### src/rtl/bus_io_bridge.sv
// bus_io_bridge: responder end of the CPU data bus. Decodes each full-word
// access to external DRAM or to the on-chip peripherals: LED register, 7-seg
// digit register with scan driver, free-running timer, and synchronized
// switches/buttons. Read data is combinational from Bus_addr. Writes commit
// on the rising cpu_clk edge.
//
// Ports:
//   cpu_clk, cpu_rst   clock, asynchronous active-high reset
//   Bus_addr/we/wdata  CPU request (byte address, write strobe, write data)
//   Bus_rdata          combinational read data
//   dram_addr/we/wdata DRAM request (word address), dram_rdata async DRAM data
//   sw, btn            raw asynchronous switches and buttons
//   led                LED register
//   dig_en, dig_seg    active-low digit enables and segments {A..G,DP}
module bus_io_bridge #(
   parameter int unsigned SCAN_DIV = 50000,
   parameter int unsigned TICK_DIV = 25000,
   parameter int unsigned DRAM_AW  = 14
) (
   input  logic               cpu_clk,
   input  logic               cpu_rst,
   input  logic [31:0]        Bus_addr,
   input  logic               Bus_we,
   input  logic [31:0]        Bus_wdata,
   output logic [31:0]        Bus_rdata,
   output logic [DRAM_AW-1:0] dram_addr,
   input  logic [31:0]        dram_rdata,
   output logic               dram_we,
   output logic [31:0]        dram_wdata,
   input  logic [23:0]        sw,
   input  logic [4:0]         btn,
   output logic [23:0]        led,
   output logic [7:0]         dig_en,
   output logic [7:0]         dig_seg
);

   localparam logic [31:0] IO_BASE  = 32'hFFFF_F000;
   localparam logic [31:0] ADDR_DIG = 32'hFFFF_F000;
   localparam logic [31:0] ADDR_TMR = 32'hFFFF_F020;
   localparam logic [31:0] ADDR_LED = 32'hFFFF_F060;
   localparam logic [31:0] ADDR_SW  = 32'hFFFF_F070;
   localparam logic [31:0] ADDR_BTN = 32'hFFFF_F078;

   localparam int unsigned SCW = (SCAN_DIV > 1) ? $clog2(SCAN_DIV) : 1;
   localparam int unsigned TKW = (TICK_DIV > 1) ? $clog2(TICK_DIV) : 1;
   localparam logic [SCW-1:0] SCAN_LAST = SCW'(SCAN_DIV - 1);
   localparam logic [TKW-1:0] TICK_LAST = TKW'(TICK_DIV - 1);

   logic [23:0]    led_q;
   logic [31:0]    dig_q;
   logic [31:0]    tmr_q;
   logic [TKW-1:0] pre_q;
   logic [SCW-1:0] scnt_q;
   logic [2:0]     idx_q;
   logic [23:0]    sw_meta_q,  sw_sync_q;
   logic [4:0]     btn_meta_q, btn_sync_q;

   logic dram_hit, dig_hit, tmr_hit, led_hit, sw_hit, btn_hit;
   logic wr_dig, wr_tmr, wr_led;
   logic [3:0] nib;

   // Address decode: everything below the IO page is DRAM, IO uses exact matches.
   assign dram_hit = (Bus_addr < IO_BASE);
   assign dig_hit  = (Bus_addr == ADDR_DIG);
   assign tmr_hit  = (Bus_addr == ADDR_TMR);
   assign led_hit  = (Bus_addr == ADDR_LED);
   assign sw_hit   = (Bus_addr == ADDR_SW);
   assign btn_hit  = (Bus_addr == ADDR_BTN);

   assign wr_dig = Bus_we & dig_hit;
   assign wr_tmr = Bus_we & tmr_hit;
   assign wr_led = Bus_we & led_hit;

   // DRAM port: gated by reset so a write in flight during reset never lands.
   assign dram_addr  = Bus_addr[DRAM_AW+1:2];
   assign dram_wdata = Bus_wdata;
   assign dram_we    = Bus_we & dram_hit & ~cpu_rst;

   // Read mux; unmapped IO addresses return zero.
   always_comb begin
      Bus_rdata = 32'h0;
      if (dram_hit)     Bus_rdata = dram_rdata;
      else if (dig_hit) Bus_rdata = dig_q;
      else if (tmr_hit) Bus_rdata = tmr_q;
      else if (led_hit) Bus_rdata = {8'h00, led_q};
      else if (sw_hit)  Bus_rdata = {8'h00, sw_sync_q};
      else if (btn_hit) Bus_rdata = {27'h0, btn_sync_q};
   end

   // Writable IO registers and input synchronizers.
   always_ff @(posedge cpu_clk or posedge cpu_rst) begin
      if (cpu_rst) begin
         led_q      <= 24'h0;
         dig_q      <= 32'h0;
         sw_meta_q  <= 24'h0;
         sw_sync_q  <= 24'h0;
         btn_meta_q <= 5'h0;
         btn_sync_q <= 5'h0;
      end else begin
         sw_meta_q  <= sw;
         sw_sync_q  <= sw_meta_q;
         btn_meta_q <= btn;
         btn_sync_q <= btn_meta_q;
         if (wr_led) led_q <= Bus_wdata[23:0];
         if (wr_dig) dig_q <= Bus_wdata;
      end
   end

   // Timer: prescaler wrap bumps the count; a CPU write takes priority.
   always_ff @(posedge cpu_clk or posedge cpu_rst) begin
      if (cpu_rst) begin
         pre_q <= '0;
         tmr_q <= 32'h0;
      end else if (wr_tmr) begin
         pre_q <= '0;
         tmr_q <= Bus_wdata;
      end else if (pre_q == TICK_LAST) begin
         pre_q <= '0;
         tmr_q <= tmr_q + 32'd1;
      end else begin
         pre_q <= pre_q + TKW'(1);
      end
   end

   // Digit scan: idx steps through the eight digits once per SCAN_DIV cycles.
   always_ff @(posedge cpu_clk or posedge cpu_rst) begin
      if (cpu_rst) begin
         scnt_q <= '0;
         idx_q  <= 3'd0;
      end else if (scnt_q == SCAN_LAST) begin
         scnt_q <= '0;
         idx_q  <= idx_q + 3'd1;
      end else begin
         scnt_q <= scnt_q + SCW'(1);
      end
   end

   assign led    = led_q;
   assign dig_en = ~(8'b1 << idx_q);
   assign nib    = 4'(dig_q >> {idx_q, 2'b00});

   // Hex to active-low segments {A,B,C,D,E,F,G,DP}; DP held off.
   always_comb begin
      dig_seg = 8'hFF;
      case (nib)
         4'h0: dig_seg = 8'h03;
         4'h1: dig_seg = 8'h9F;
         4'h2: dig_seg = 8'h25;
         4'h3: dig_seg = 8'h0D;
         4'h4: dig_seg = 8'h99;
         4'h5: dig_seg = 8'h49;
         4'h6: dig_seg = 8'h41;
         4'h7: dig_seg = 8'h1F;
         4'h8: dig_seg = 8'h01;
         4'h9: dig_seg = 8'h09;
         4'hA: dig_seg = 8'h11;
         4'hB: dig_seg = 8'hC1;
         4'hC: dig_seg = 8'h63;
         4'hD: dig_seg = 8'h85;
         4'hE: dig_seg = 8'h61;
         4'hF: dig_seg = 8'h71;
         default: dig_seg = 8'hFF;
      endcase
   end

endmodule

### config.mk
export PLATFORM = ihp-sg13g2
export DESIGN_NAME = bus_io_bridge
export DESIGN_NICKNAME = d
export VERILOG_FILES = /design/src/rtl/bus_io_bridge.sv
export SDC_FILE = /design/constraint.sdc
export NUM_CORES = 1
export LEC_CHECK = 0
export BUFFER_PORTS_ARGS = -buffer_cell sg13g2_buf_2
export CAP_MARGIN = 10
export CORE_ASPECT_RATIO = 0.8
export CORE_MARGIN = 22
export CORE_UTILIZATION = 50
export DETAILED_ROUTE_END_ITERATION = 10
export PLACE_DENSITY_LB_ADDON = 0.3
export RECOVER_POWER = 25
export REMOVE_ABC_BUFFERS = 1
export SLEW_MARGIN = 20
export SYNTH_ARGS = -nofsm -noshare
export SYNTH_HDL_FRONTEND = slang
export SYNTH_SLANG_ARGS = --single-unit
### constraint.sdc
create_clock -name cpu_clk -period 4.9 [get_ports cpu_clk]
set_clock_uncertainty 0.05 [all_clocks]
set_input_delay 0.49 -clock cpu_clk [delete_from_list [all_inputs] [get_ports cpu_clk]]
set_output_delay 0.49 -clock cpu_clk [all_outputs]
set_load 0.02 [all_outputs]
==> key figures, run 1 <==
Clock network
  – CTS resizes: 0
  – Deepest clock path buffer count: 3
  – CTS buffer count: 49
  – Worst skew pair latency: 0.38 ns
  – H-tree levels: 5
  – Clk pin slew, worst setup/hold paths: 0.03 ns
  – CTS tree: built
  – Clock sinks: 180
  – Post-CTS Setup Bufs: 0
  – Hold-fix buffers, CTS: 0
  – CTS Root Cell: buf_8

Critical path
  – Critical Path Sink Type: output pin
  – Critical Path, Cell by Cell: buf_2 -> nand4_1 -> nor4_2 -> nand2_1 -> nor4_1 -> buf_1 -> buf_1 -> buf_1 -> a22oi_1 -> nand3_1 -> buf_2
  – Worst Path Buf+Inv: 5
  – Critical Path AT: 2.80 ns
  – RR Endpoint: tmr_q[27]
  – Maximum fanout along the worst path: 8
  – FF-to-FF Start: pre_q[0]
  – Crit start category: input port
  – Worst endpoint required time: 4.36 ns
  – CP Class: input port to output pin
  – Worst path top cell family by delay: simple AND/OR/NAND/NOR gates
  – Flop-to-flop setup slack: 3.09 ns
  – Slowest CP cell: nor4_1
  – CP max stage delay: 0.67 ns
  – Reg2reg path depth: 8
  – Cell with the most instances on the worst path: buf_1

Cells and area
  – Layout cell share with drive strength beyond 1: 27.4%
  – Final nets: 1216
  – Diodes inserted: 0
  – Filler instances: 1521
  – Layout area overhead: 22.5%

Synthesis
  – Synth top area share: 56.2%
  – Post-synthesis mux area share: 9.94%
  – Yosys reg bits: 180
  – Simple-gate share of the synthesized area: 15.7%
  – Synth cell types: 33
  – Post-synthesis xor/xnor area fraction: 5.92%
  – Yosys warnings: 1
  – Post-Synthesis Cells: 814
  – Synth cell count leaders: dfrbpq_1 (180), buf_1 (78), nor2_1 (72)
  – Count leader, synth: dfrbpq_1
  – Synth area leader: dfrbpq_1
  – Area fraction in compound gates after synthesis: 6.70%
  – Main area contributors after synthesis: dfrbpq_1 (56%), mux2_1 (7.7%), a22oi_1 (3.9%), buf_1 (3.6%), xor2_1 (3.4%)
  – Register area share after synthesis: 56.2%
  – Main flop type after synthesis: dfrbpq_1
  – Mapped cell area: 15700 µm²
  – Main combinational cell family by area after synthesis: simple AND/OR/NAND/NOR gates
  – Syn Area/Cell: 19.3 µm²

Routing
  – Pre-antenna DRT Iters: 4
  – Final ANT Viol Nets: 0
  – Avg Vias per Cell: 6.10
  – Post-route DRC: 0
  – Final wirelength: 34500 µm
  – Post-DR wirelength/cell: 31.5 µm
  – DRT iter0 DRCs: 415
  – Via count: 6701

Placed design
  – GP Congestion: 0.611
  – Port Buffers: 245
  – Detail Placement HPWL: 27700 µm

STA
  – Tmin final: 3.34 ns
  – Final critical-path share of the clock period: 68.1%
  – Fmax: 0.300 GHz
  – Max_slew headroom: 67.9%
  – RSZ-0062 raised after global routing: false
  – Final Hold Viols: 0
  – Max Transition Viols Final: 0
  – Fin Hold WS: 0.137 ns
  – Max-fanout violation count: 1
  – # setup viols final: 0
  – Worst-margin pin slew: 0.805 ns
  – Final setup TNS: 0 ns

Floorplanning
  – Initial core utilization: 51.2%
  – Core Area: 30600 µm²
  – Number of I/O pins: 247
  – Die W: 242 µm
  – Num rows: 41
  – Die ar.: 49000 µm²
  – Die height: 203 µm
  – Tap Count: 0

GRT
  – Global Route Usage Sum: 9.08%
  – Initial antenna violation count: 0
  – Grt ovf: 0
  – Number of global-route vias before repair: 6980
  – Pin count of the biggest net entering global routing: 17
  – Global-route wire length before repair: 51000 µm

Run status
  – Failing checks: max-fanout violations
  – Status: finished with violations

Min path
  – Worst hold start: sw_meta_q[8]
  – Hold/Removal Path Class: flip-flop to flip-flop
  – Hold EP: sw_sync_q[8]
  – Hold-critical path depth: 0

Run
  – Maxcap violations: 0

Power
  – Pwr dens: 184 nW/µm²
  – Peak VDD IR: 5.83 mV
  – Leakage: 846 nW
how the worst max path moves through the flow:
stage	startpoint	to	slack (ns)	cells after the start
2_1_floorplan	cpu_rst	dram_we	0.72	2
3_3_place_gp	Bus_addr[19]	Bus_rdata[21]	1.67	11
3_5_place_dp	Bus_addr[16]	Bus_rdata[21]	1.60	11
4_1_cts	Bus_addr[16]	Bus_rdata[21]	1.60	11
5_1_grt	Bus_addr[16]	Bus_rdata[27]	1.35	11
6_report	Bus_addr[24]	Bus_rdata[21]	1.56	11
worst register-to-register path, stage by stage (launching register included):
cell and delay, ns:
dfrbpq_1 0.23, and3_1 0.17, nand4_1 0.24, nor2_1 0.25
buf_1 0.19, buf_1 0.19, nand4_1 0.16, xor2_1 0.13
a21oi_1 0.08
placed cells by master (no fill, tap or decap), types with 22 or more instances in the layout:
cell type | synthesis | layout
nor2_1 | 72 | 72
a21oi_1 | 36 | 36
nand4_1 | 24 | 24
xnor2_1 | 27 | 27
buf_1 | 78 | 78
buf_8 | 3 | 33
nand3_1 | 47 | 47
xor2_1 | 37 | 37
mux2_1 | 67 | 67
nand2_1 | 68 | 68
a22oi_1 | 56 | 56
dfrbpq_1 | 180 | 180
buf_2 | 14 | 243
inv_1 | 10 | 22
kinds of logic (layout without fill, tap and decap cells):
group | count (synthesis) | in the layout
muxes | 77 | 77
xor gates and xnor gates | 64 | 64
and+or+nand+nor | 278 | 278
AOI/OAI and AO/OA | 105 | 105
DFF | 180 | 180
other | 1 | 1
buffers and inverters | 109 | 393
layout make-up:
class / instances / area, µm² / share of cell area [%]
Sequential cell: 180 / 8820 / 45.8
Multi-Input combinational cell: 524 / 6010 / 31.2
Timing Repair Buffer: 321 / 2770 / 14.4
Clock buffer: 49 / 1500 / 7.82
Clock inverter: 12 / 65.3 / 0.340
Inverter: 11 / 61.7 / 0.321
Tie cell: 1 / 7.26 / 0.0377
per-layer routing:
layer,up-vias,wire [µm],global-route usage [%]
Metal5,-,5,0
Metal2,3064,17700,21.5
Metal4,2,810,0
Metal3,118,16000,15.4
Metal1,3517,-,-
state kept, by name, summed over array words and instances (netlist names):
register / count
dig_q: 32
tmr_q: 32
led: 24
sw_meta_q: 24
sw_sync_q: 24
scnt_q: 16
pre_q: 15
btn_meta_q: 5
btn_sync_q: 5
idx_q: 3
through the flow:
stage / cell area [µm²] / cells / setup WS [ns] / util [%] / total power [mW]
after global placement: 17700 / 1037 / 1.67 / 57.6 / 2.10
after global routing: 19200 / 1098 / 1.35 / 62.8 / 3.61
after floorplan: 14900 / 716 / 0.716 / - / 2.02
after detailed placement: 17700 / 1037 / 1.60 / 57.6 / 2.10
final: 19200 / 1098 / 1.56 / 62.8 / 3.53
after CTS: 19200 / 1098 / 1.60 / 62.8 / 3.54
where the power goes:
part,internal (mW),switching [mW]
Combinational,0.0539,0.0767
Sequential,1.95,0.00272
Clock,0.976,0.473
Total,2.98,0.553
No activity file was read; power rests on OpenSTA's default activity.
==> run 2: changes to the inputs <==
==> constraint.sdc (replaced) <==
create_clock -name cpu_clk -period 3.2 [get_ports cpu_clk]
set_clock_uncertainty 0.05 [all_clocks]
set_input_delay 0.32 -clock cpu_clk [delete_from_list [all_inputs] [get_ports cpu_clk]]
set_output_delay 0.32 -clock cpu_clk [all_outputs]
set_load 0.02 [all_outputs]
==> run 2 against run 1 <==
  * The flow still finishes with violations (max-fanout violations)
  * Register-to-register slack got worse by 1.7 ns
  * Combinational power rose by 71%
  * Sequential share of layout area fell by 1.2 points
  * Via count rose by 0.76%
  * Die area did not move
  * Clock power rose by 52%
  * Count of clock-buffer cells in the layout did not move
  * Final cell count rose by 3.0%
  * Non-clock buffer count rose by 33
==> key figures, run 2 (same netlist as run 1, synthesis figures left out) <==
Critical path
  – CP Class: input port to output pin
  – Maximum fanout along the worst path: 8 (unchanged)
  – Critical Path Sink Type: output pin
  – Slowest CP cell: nor4_2
  – CP max stage delay: 0.24 ns (-0.43 ns)
  – Worst endpoint required time: 2.83 ns (-1.53 ns)
  – Critical Path, Cell by Cell: buf_2 -> nand4_1 -> nor4_2 -> nand2_1 -> nor4_1 -> buf_2 -> buf_2 -> buf_1 -> buf_1 -> a22oi_1 -> nand2_1 -> buf_2
  – Reg2reg path depth: 7 (-1)
  – Cell with the most instances on the worst path: buf_2
  – Crit start category: input port
  – Critical Path AT: 2.17 ns (-0.63 ns)

GRT
  – Global-route wire length before repair: 52500 µm (+3.0%)
  – Grt ovf: 0 (unchanged)
  – Global Route Usage Sum: 9.38% (+0.30 points)
  – Gr busiest metal: Metal2
  – Pin count of the biggest net entering global routing: 17 (unchanged)
  – Initial antenna violation count: 0 (unchanged)
  – Routing usage on Metal2: 22.5% (+0.93 points)
  – GR Util Metal4: 0.00880% (+0.0088 points)
  – Number of global-route vias before repair: 7101 (+1.7%)
  – Metal3 GRT Util: 15.7% (+0.34 points)

STA
  – Final setup TNS: 0 ns (unchanged)
  – Tmin final: 2.54 ns
  – Max-fanout violation count: 1 (unchanged)
  – Final Hold Viols: 0 (unchanged)
  – Fmax: 0.394 GHz
  – RSZ-0062 raised after global routing: false
  – Worst-margin pin slew: 0.631 ns (-0.174 ns)
  – Max Transition Viols Final: 0 (unchanged)
  – # setup viols final: 0 (unchanged)
  – Final critical-path share of the clock period: 79.2%
  – Max_slew headroom: 74.8% (+6.9 points)

Clock network
  – CTS Root Cell: buf_8
  – Deepest clock path buffer count: 3 (unchanged)
  – CTS buffer count: 49 (unchanged)
  – H-tree levels: 5 (unchanged)
  – Post-CTS Setup Bufs: 0 (unchanged)
  – Worst skew pair latency: 0.37 ns (about the same)
  – Clk pin slew, worst setup/hold paths: 0.03 ns (about the same)
  – Clock sinks: 180 (unchanged)
  – CTS tree: built

Routing
  – Metal4 WL: 684 µm (-16%)
  – Post-DR wirelength/cell: 31.3 µm (-0.51%)
  – Pre-antenna DRT Iters: 4 (unchanged)
  – Final wirelength: 35400 µm (+2.5%)
  – DRT iter0 DRCs: 269 (-35%)
  – Metal3 WL: 16400 µm (+2.3%)
  – Avg Vias per Cell: 5.97 (-2.2%)
  – Metal2 Wirelength: 18300 µm (+3.5%)
  – Post-route DRC: 0 (unchanged)
  – Final ANT Viol Nets: 0 (unchanged)
  – Via count: 6752 (+0.76%)

Cells and area
  – Final nets: 1249 (+2.7%)
  – Filler instances: 1460 (-4.0%)
  – Leading cell types in the layout, fill and taps excluded: buf_2 (248), dfrbpq_1 (180), buf_1 (76)
  – Layout area overhead: 25.8%
  – Commonest non-fill, non-tap cell in the layout: buf_2
  – Diodes inserted: 0 (unchanged)
  – Top flop regs: dig_q x32, tmr_q x32
  – Layout cell share with drive strength beyond 1: 27.1% (-0.27 points)

Floorplanning
  – Die W: 242 µm (unchanged)
  – Num rows: 41 (unchanged)
  – Initial core utilization: 51.2% (unchanged)
  – Core Area: 30600 µm² (unchanged)
  – Die height: 203 µm (unchanged)
  – Number of I/O pins: 247 (unchanged)
  – Tap Count: 0 (unchanged)
  – Die ar.: 49000 µm² (unchanged)

Min path
  – Hold-critical path depth: 3 (+3)
  – Hold/Removal Path Class: input port to flip-flop

Run status
  – Status: finished with violations
  – Failing checks: max-fanout violations

Placed design
  – Port Buffers: 245 (unchanged)
  – Detail Placement HPWL: 27700 µm (about the same)
  – GP Congestion: 0.608 (-0.41%)

Run
  – Maxcap violations: 0 (unchanged)

Power
  – Peak VDD IR: 4.34 mV (-26%)
  – Pwr Total: 5.42 mW (+54%)
  – Pwr dens: 275 nW/µm² (+50%)
  – Leakage: 831 nW (-1.8%)
==> run 2: worst max-delay path: cells and delay by family <==
| kind | cells | cell delay [ns] |
|---|---|---|
| buffers and inverters | 6 | 0.91 |
| AO/OA/AOI/OAI | 1 | 0.11 |
| AND/OR/NAND/NOR | 5 | 0.84 |
==> run 2: cell type report <==
class / instances / area (µm²) / area share (%)
Sequential cell: 180 / 8820 / 44.6
Multi-Input combinational cell: 524 / 6010 / 30.4
Timing Repair Buffer: 354 / 3290 / 16.7
Clock buffer: 49 / 1500 / 7.61
Clock inverter: 12 / 65.3 / 0.331
Inverter: 11 / 61.7 / 0.312
Tie cell: 1 / 7.26 / 0.0367
==> run 2: repair_timing <==
action / in CTS / in global routing
hold endpoints to repair: 29 / 0
hold buffers: 29 / 0
gates resized for setup: 0 / 0
==> run 2: routing by layer <==
metal	vias up	part of all wire, %
Metal1	3573	-
Metal2	3063	52
Metal3	116	46
Metal4	0	1.9
Metal5	-	0
==> run 2: final timing paths <==
path / from / endpoint / slack (ns)
max in group asynchronous: cpu_rst / sw_meta_q[7] / 1.95
worst max-delay path: Bus_addr[27] / Bus_rdata[31] / 0.66
worst max register to register: tmr_q[2] / tmr_q[28] / 1.34
min in group asynchronous: cpu_rst / tmr_q[0] / 0.25
worst min-delay path: Bus_wdata[31] / tmr_q[31] / 0.10
worst min register to register: sw_meta_q[13] / sw_sync_q[13] / 0.14
==> run 2: report_power, final <==
part | switching (mW) | total (mW) | internal (mW)
Combinational | 0.122 | 0.224 | 0.102
Sequential | 0.00456 | 2.99 | 2.98
Clock | 0.716 | 2.21 | 1.49
Total | 0.843 | 5.42 | 4.58
==> run 2: per-stage QoR <==
| stage | worst slack (ns) | utilization, % | std cells | hold slack, ns | area [µm²] |
|---|---|---|---|---|---|
| floorplan | -0.644 | - | 716 | 0.134 | 14900 |
| global placement | 0.768 | 57.8 | 1041 | 0.134 | 17700 |
| detailed placement | 0.699 | 57.8 | 1041 | 0.134 | 17700 |
| CTS | 0.688 | 64.5 | 1131 | 0.0803 | 19800 |
| global route | 0.485 | 64.5 | 1131 | 0.0757 | 19800 |
| finish | 0.664 | 64.5 | 1131 | 0.100 | 19800 |
==> run 3: changes to the inputs <==
--- a/config.mk
+++ b/config.mk
@@ -5,11 +5,12 @@
 export SDC_FILE = /design/constraint.sdc
 export NUM_CORES = 1
 export LEC_CHECK = 0
+export ABC_AREA = 1
 export BUFFER_PORTS_ARGS = -buffer_cell sg13g2_buf_2
 export CAP_MARGIN = 10
 export CORE_ASPECT_RATIO = 0.8
 export CORE_MARGIN = 22
-export CORE_UTILIZATION = 50
+export CORE_UTILIZATION = 48
 export DETAILED_ROUTE_END_ITERATION = 10
 export PLACE_DENSITY_LB_ADDON = 0.3
 export RECOVER_POWER = 25
==> constraint.sdc (replaced) <==
create_clock -name cpu_clk -period 2.3 [get_ports cpu_clk]
set_clock_uncertainty 0.05 [all_clocks]
set_input_delay 0.23 -clock cpu_clk [delete_from_list [all_inputs] [get_ports cpu_clk]]
set_output_delay 0.23 -clock cpu_clk [all_outputs]
set_load 0.02 [all_outputs]
==> run 3 against run 2 <==
  * The flow finishes with violations (max-fanout violations, negative setup slack)
  * Wire length increased by 11%
  * Final cell count increased by 20%
  * Register-to-register slack got worse by 1.4 ns
  * Design area grew 3.5%
  * Via count is 17% higher
  * Flip-flop and latch count unchanged
  * Utilization shrank 0.26 points
  * Sequential share of layout area is 1.5 points lower
  * Critical endpoint is now tmr_q[29]
==> key figures, run 3 <==
Critical path
  – Critical Path Sink Type: flip-flop
  – Critical Path AT: 2.59 ns (+0.42 ns)
  – CP Capture Point: tmr_q[29]
  – Critical Path, Cell by Cell: nand2_2 -> nor3_2 -> nand4_1 -> buf_1 -> nor3_2 -> nand4_1 -> nor3_2 -> nand4_1 -> nor3_2 -> nand4_1 -> buf_2 -> nor3_2 -> nand3_1 -> buf_2 -> nor3_2 -> nand2_2 -> nand2_2 -> nand3_1 -> nand2_1
  – FF-to-FF Start: tmr_q[1]
  – Cell with the most instances on the worst path: nor3_2
  – Crit start category: flip-flop
  – Reg2reg path depth: 19 (+12)
  – RR Endpoint: tmr_q[29]
  – CP Launch Point: tmr_q[1]
  – CP Class: flip-flop to flip-flop
  – Flop-to-flop setup slack: -0.08 ns (-1.42 ns)
  – Worst endpoint required time: 2.50 ns (-0.33 ns)
  – Slowest CP cell: dfrbpq_2
  – CP max stage delay: 0.19 ns (-0.05 ns)
  – Maximum fanout along the worst path: 5 (-3)

Clock network
  – Worst skew pair latency: 0.37 ns (about the same)
  – Clk pin slew, worst setup/hold paths: 0.03 ns (about the same)
  – CTS buffer count: 49 (unchanged)
  – H-tree levels: 5 (unchanged)
  – Deepest clock path buffer count: 3 (unchanged)
  – Clock sinks: 180 (unchanged)
  – CTS Root Cell: buf_8
  – CTS tree: built

Cells and area
  – Leading cell types in the layout, fill and taps excluded: buf_2 (223), dfrbpq_1 (177), buf_1 (152)
  – Diodes inserted: 0 (unchanged)
  – Filler instances: 1618 (+11%)
  – Core Util, Final: 64.2% (-0.26 points)
  – Layout area overhead: 31.7%
  – Multi-input logic area: 5550 µm² (-7.6%)
  – Sequential cell area: 8820 µm² (about the same)
  – Top flop regs: dig_q x32, tmr_q x32
  – Commonest non-fill, non-tap cell in the layout: buf_2
  – Final nets: 1477 (+18%)
  – Layout cell share with drive strength beyond 1: 22.5% (-4.6 points)

STA
  – Fmax: 0.420 GHz
  – Tmin final: 2.38 ns
  – Max Transition Viols Final: 0 (unchanged)
  – Max_slew headroom: 78.9% (+4.1 points)
  – RSZ-0062 raised after global routing: true
  – Worst-margin pin slew: 0.529 ns (-0.102 ns)
  – Final critical-path share of the clock period: 104%
  – # setup viols final: 5 (+5)
  – Max-fanout violation count: 1 (unchanged)
  – Final Hold Viols: 0 (unchanged)
  – Min setup slack post-route: -0.0825 ns (-0.747 ns)

Power
  – Leakage: 854 nW (+2.7%)
  – Peak VDD IR: 14.7 mV (+240%)
  – Pwr Total: 7.59 mW (+40%)
  – Pwr dens: 371 nW/µm² (+35%)

GRT
  – Initial antenna violation count: 0 (unchanged)
  – Global-route wire length before repair: 58600 µm (+12%)
  – Number of global-route vias before repair: 8072 (+14%)
  – Pin count of the biggest net entering global routing: 17 (unchanged)
  – Global Route Usage Sum: 10.3% (+0.89 points)
  – Grt ovf: 0 (unchanged)

Floorplanning
  – Num rows: 42 (+2.4%)
  – Die W: 245 µm (+1.2%)
  – Initial core utilization: 48.7% (-2.5 points)
  – Tap Count: 0 (unchanged)
  – Core Area: 31900 µm² (+3.9%)
  – Number of I/O pins: 247 (unchanged)
  – Die height: 205 µm (+1.2%)
  – Die ar.: 50200 µm² (+2.4%)

Synthesis
  – Synth top area share: 56.8% (+0.63 points)
  – Register area share after synthesis: 56.8% (+0.63 points)
  – Yosys reg bits: 180 (unchanged)
  – Yosys warnings: 1 (unchanged)
  – Post-Synthesis Cells: 964 (+18%)
  – Main flop type after synthesis: dfrbpq_1
  – Syn Area/Cell: 16.1 µm² (-16%)
  – Main area contributors after synthesis: dfrbpq_1 (57%), nand2_1 (6.5%), a22oi_1 (5.7%), buf_1 (4.1%), o21ai_1 (4.0%)
  – Count leader, synth: dfrbpq_1
  – Synth cell count leaders: dfrbpq_1 (180), nand2_1 (138), inv_1 (106)
  – Synth area leader: dfrbpq_1
  – Synth cell types: 27 (-18%)
  – Mapped cell area: 15500 µm² (-1.1%)

Routing
  – Post-route DRC: 0 (unchanged)
  – DRT iter0 DRCs: 423 (+57%)
  – Via count: 7873 (+17%)
  – Final wirelength: 39500 µm (+11%)
  – Avg Vias per Cell: 5.79 (-3.0%)
  – Post-DR wirelength/cell: 29.0 µm (-7.2%)
  – Final ANT Viol Nets: 0 (unchanged)
  – Pre-antenna DRT Iters: 5 (+1)

Run
  – Maxcap violations: 0 (unchanged)

Run status
  – Status: finished with violations
  – Failing checks: max-fanout violations, negative setup slack

Min path
  – Hold/Removal Path Class: input port to flip-flop
  – Hold-critical path depth: 3 (unchanged)

Placed design
  – GP Congestion: 0.629 (+3.4%)
  – Port Buffers: 245 (unchanged)
  – Detail Placement HPWL: 31200 µm (+13%)
==> run 3: cell count changes in the layout (fill, tap and decap cells not counted), sizes merged, moves of 9 or more <==
| cell | delta |
|---|---|
| nand3 | +9 |
| xor2 | -26 |
| inv | +95 |
| nor3 | +24 |
| a22oi | +26 |
| dlygate4sd3 | +11 |
| buf | +57 |
| nand2 | +73 |
| mux2 | -61 |
| xnor2 | -12 |
| o21ai | +56 |
==> run 3: worst min-delay path by stage <==
stage                        from       endpoint  slack, ns
floorplan           btn_meta_q[0]  btn_sync_q[0]       0.13
global route        Bus_wdata[21]      dig_q[21]     -0.001
detailed placement  sw_meta_q[15]  sw_sync_q[15]       0.13
finish              Bus_wdata[11]      tmr_q[11]       0.01
global placement    btn_meta_q[2]  btn_sync_q[2]       0.13
CTS                 Bus_wdata[28]      dig_q[28]      0.001
==> run 3: final cells by class <==
cell class	instances	area share [%]
multi-input combinational	589	27.1
inverter	106	2.83
clock inverter	12	0.319
sequential	180	43.2
timing repair buffer	422	19.2
tie	1	0.0355
clock buffer	49	7.36
==> run 3: cells by family after synthesis <==
| family | Yosys count | share of synthesized area [%] |
|---|---|---|
| other cells | 1 | 0.0467 |
| compound gates | 193 | 12.3 |
| xor+xnor | 26 | 2.43 |
| flops | 180 | 56.8 |
| simple gates | 362 | 19.6 |
| buf+inv | 194 | 7.88 |
| mux | 8 | 0.935 |
==> run 3: through the flow <==
step                      instances  setup TNS [ns]  cell area (µm²)  setup slack (ns)  hold slack (ns)
after detailed placement       1227          -0.430            18000            -0.108            0.134
after global placement         1227               0            18000            0.0432            0.134
final                          1359          -0.307            20400           -0.0825           0.0138
after floorplan                 876         -238.71            14900             -1.33            0.134
after CTS                      1359          -0.308            20400           -0.0708          0.00108
after global routing           1359           -1.51            20400            -0.287         -0.00103
==> run 3: what timing repair did <==
item	4_1_cts	5_1_grt
pin swaps	10	18
endpoints found under the setup margin	6	24
hold buffers	36	4
setup buffers	35	10
endpoints found under the hold margin	38	4
gates resized for setup	10	9
==> run 3: worst max-delay path: cells and delay by family (launching register included) <==
family / cells / cell delay [ns]
and+or+nand+nor: 16 / 1.70
buffers and inverters: 3 / 0.32
DFF: 1 / 0.19
==> run 3: where the power goes <==
part / internal [mW] / switching [mW]
clock: 2.08 / 0.996
combinational: 0.144 / 0.169
sequential: 4.19 / 0.00619
total: 6.41 / 1.17
==> run 3: per-layer routing <==
metal   up-vias  wire length, µm  share of wire (%)  GRT usage (%)
Metal5        -               91               0.23         0.0815
Metal4        2              877                2.2              0
Metal3      190            19100                 49           18.0
Metal2     3539            19300                 49           23.6
Metal1     4142                -                  -              -
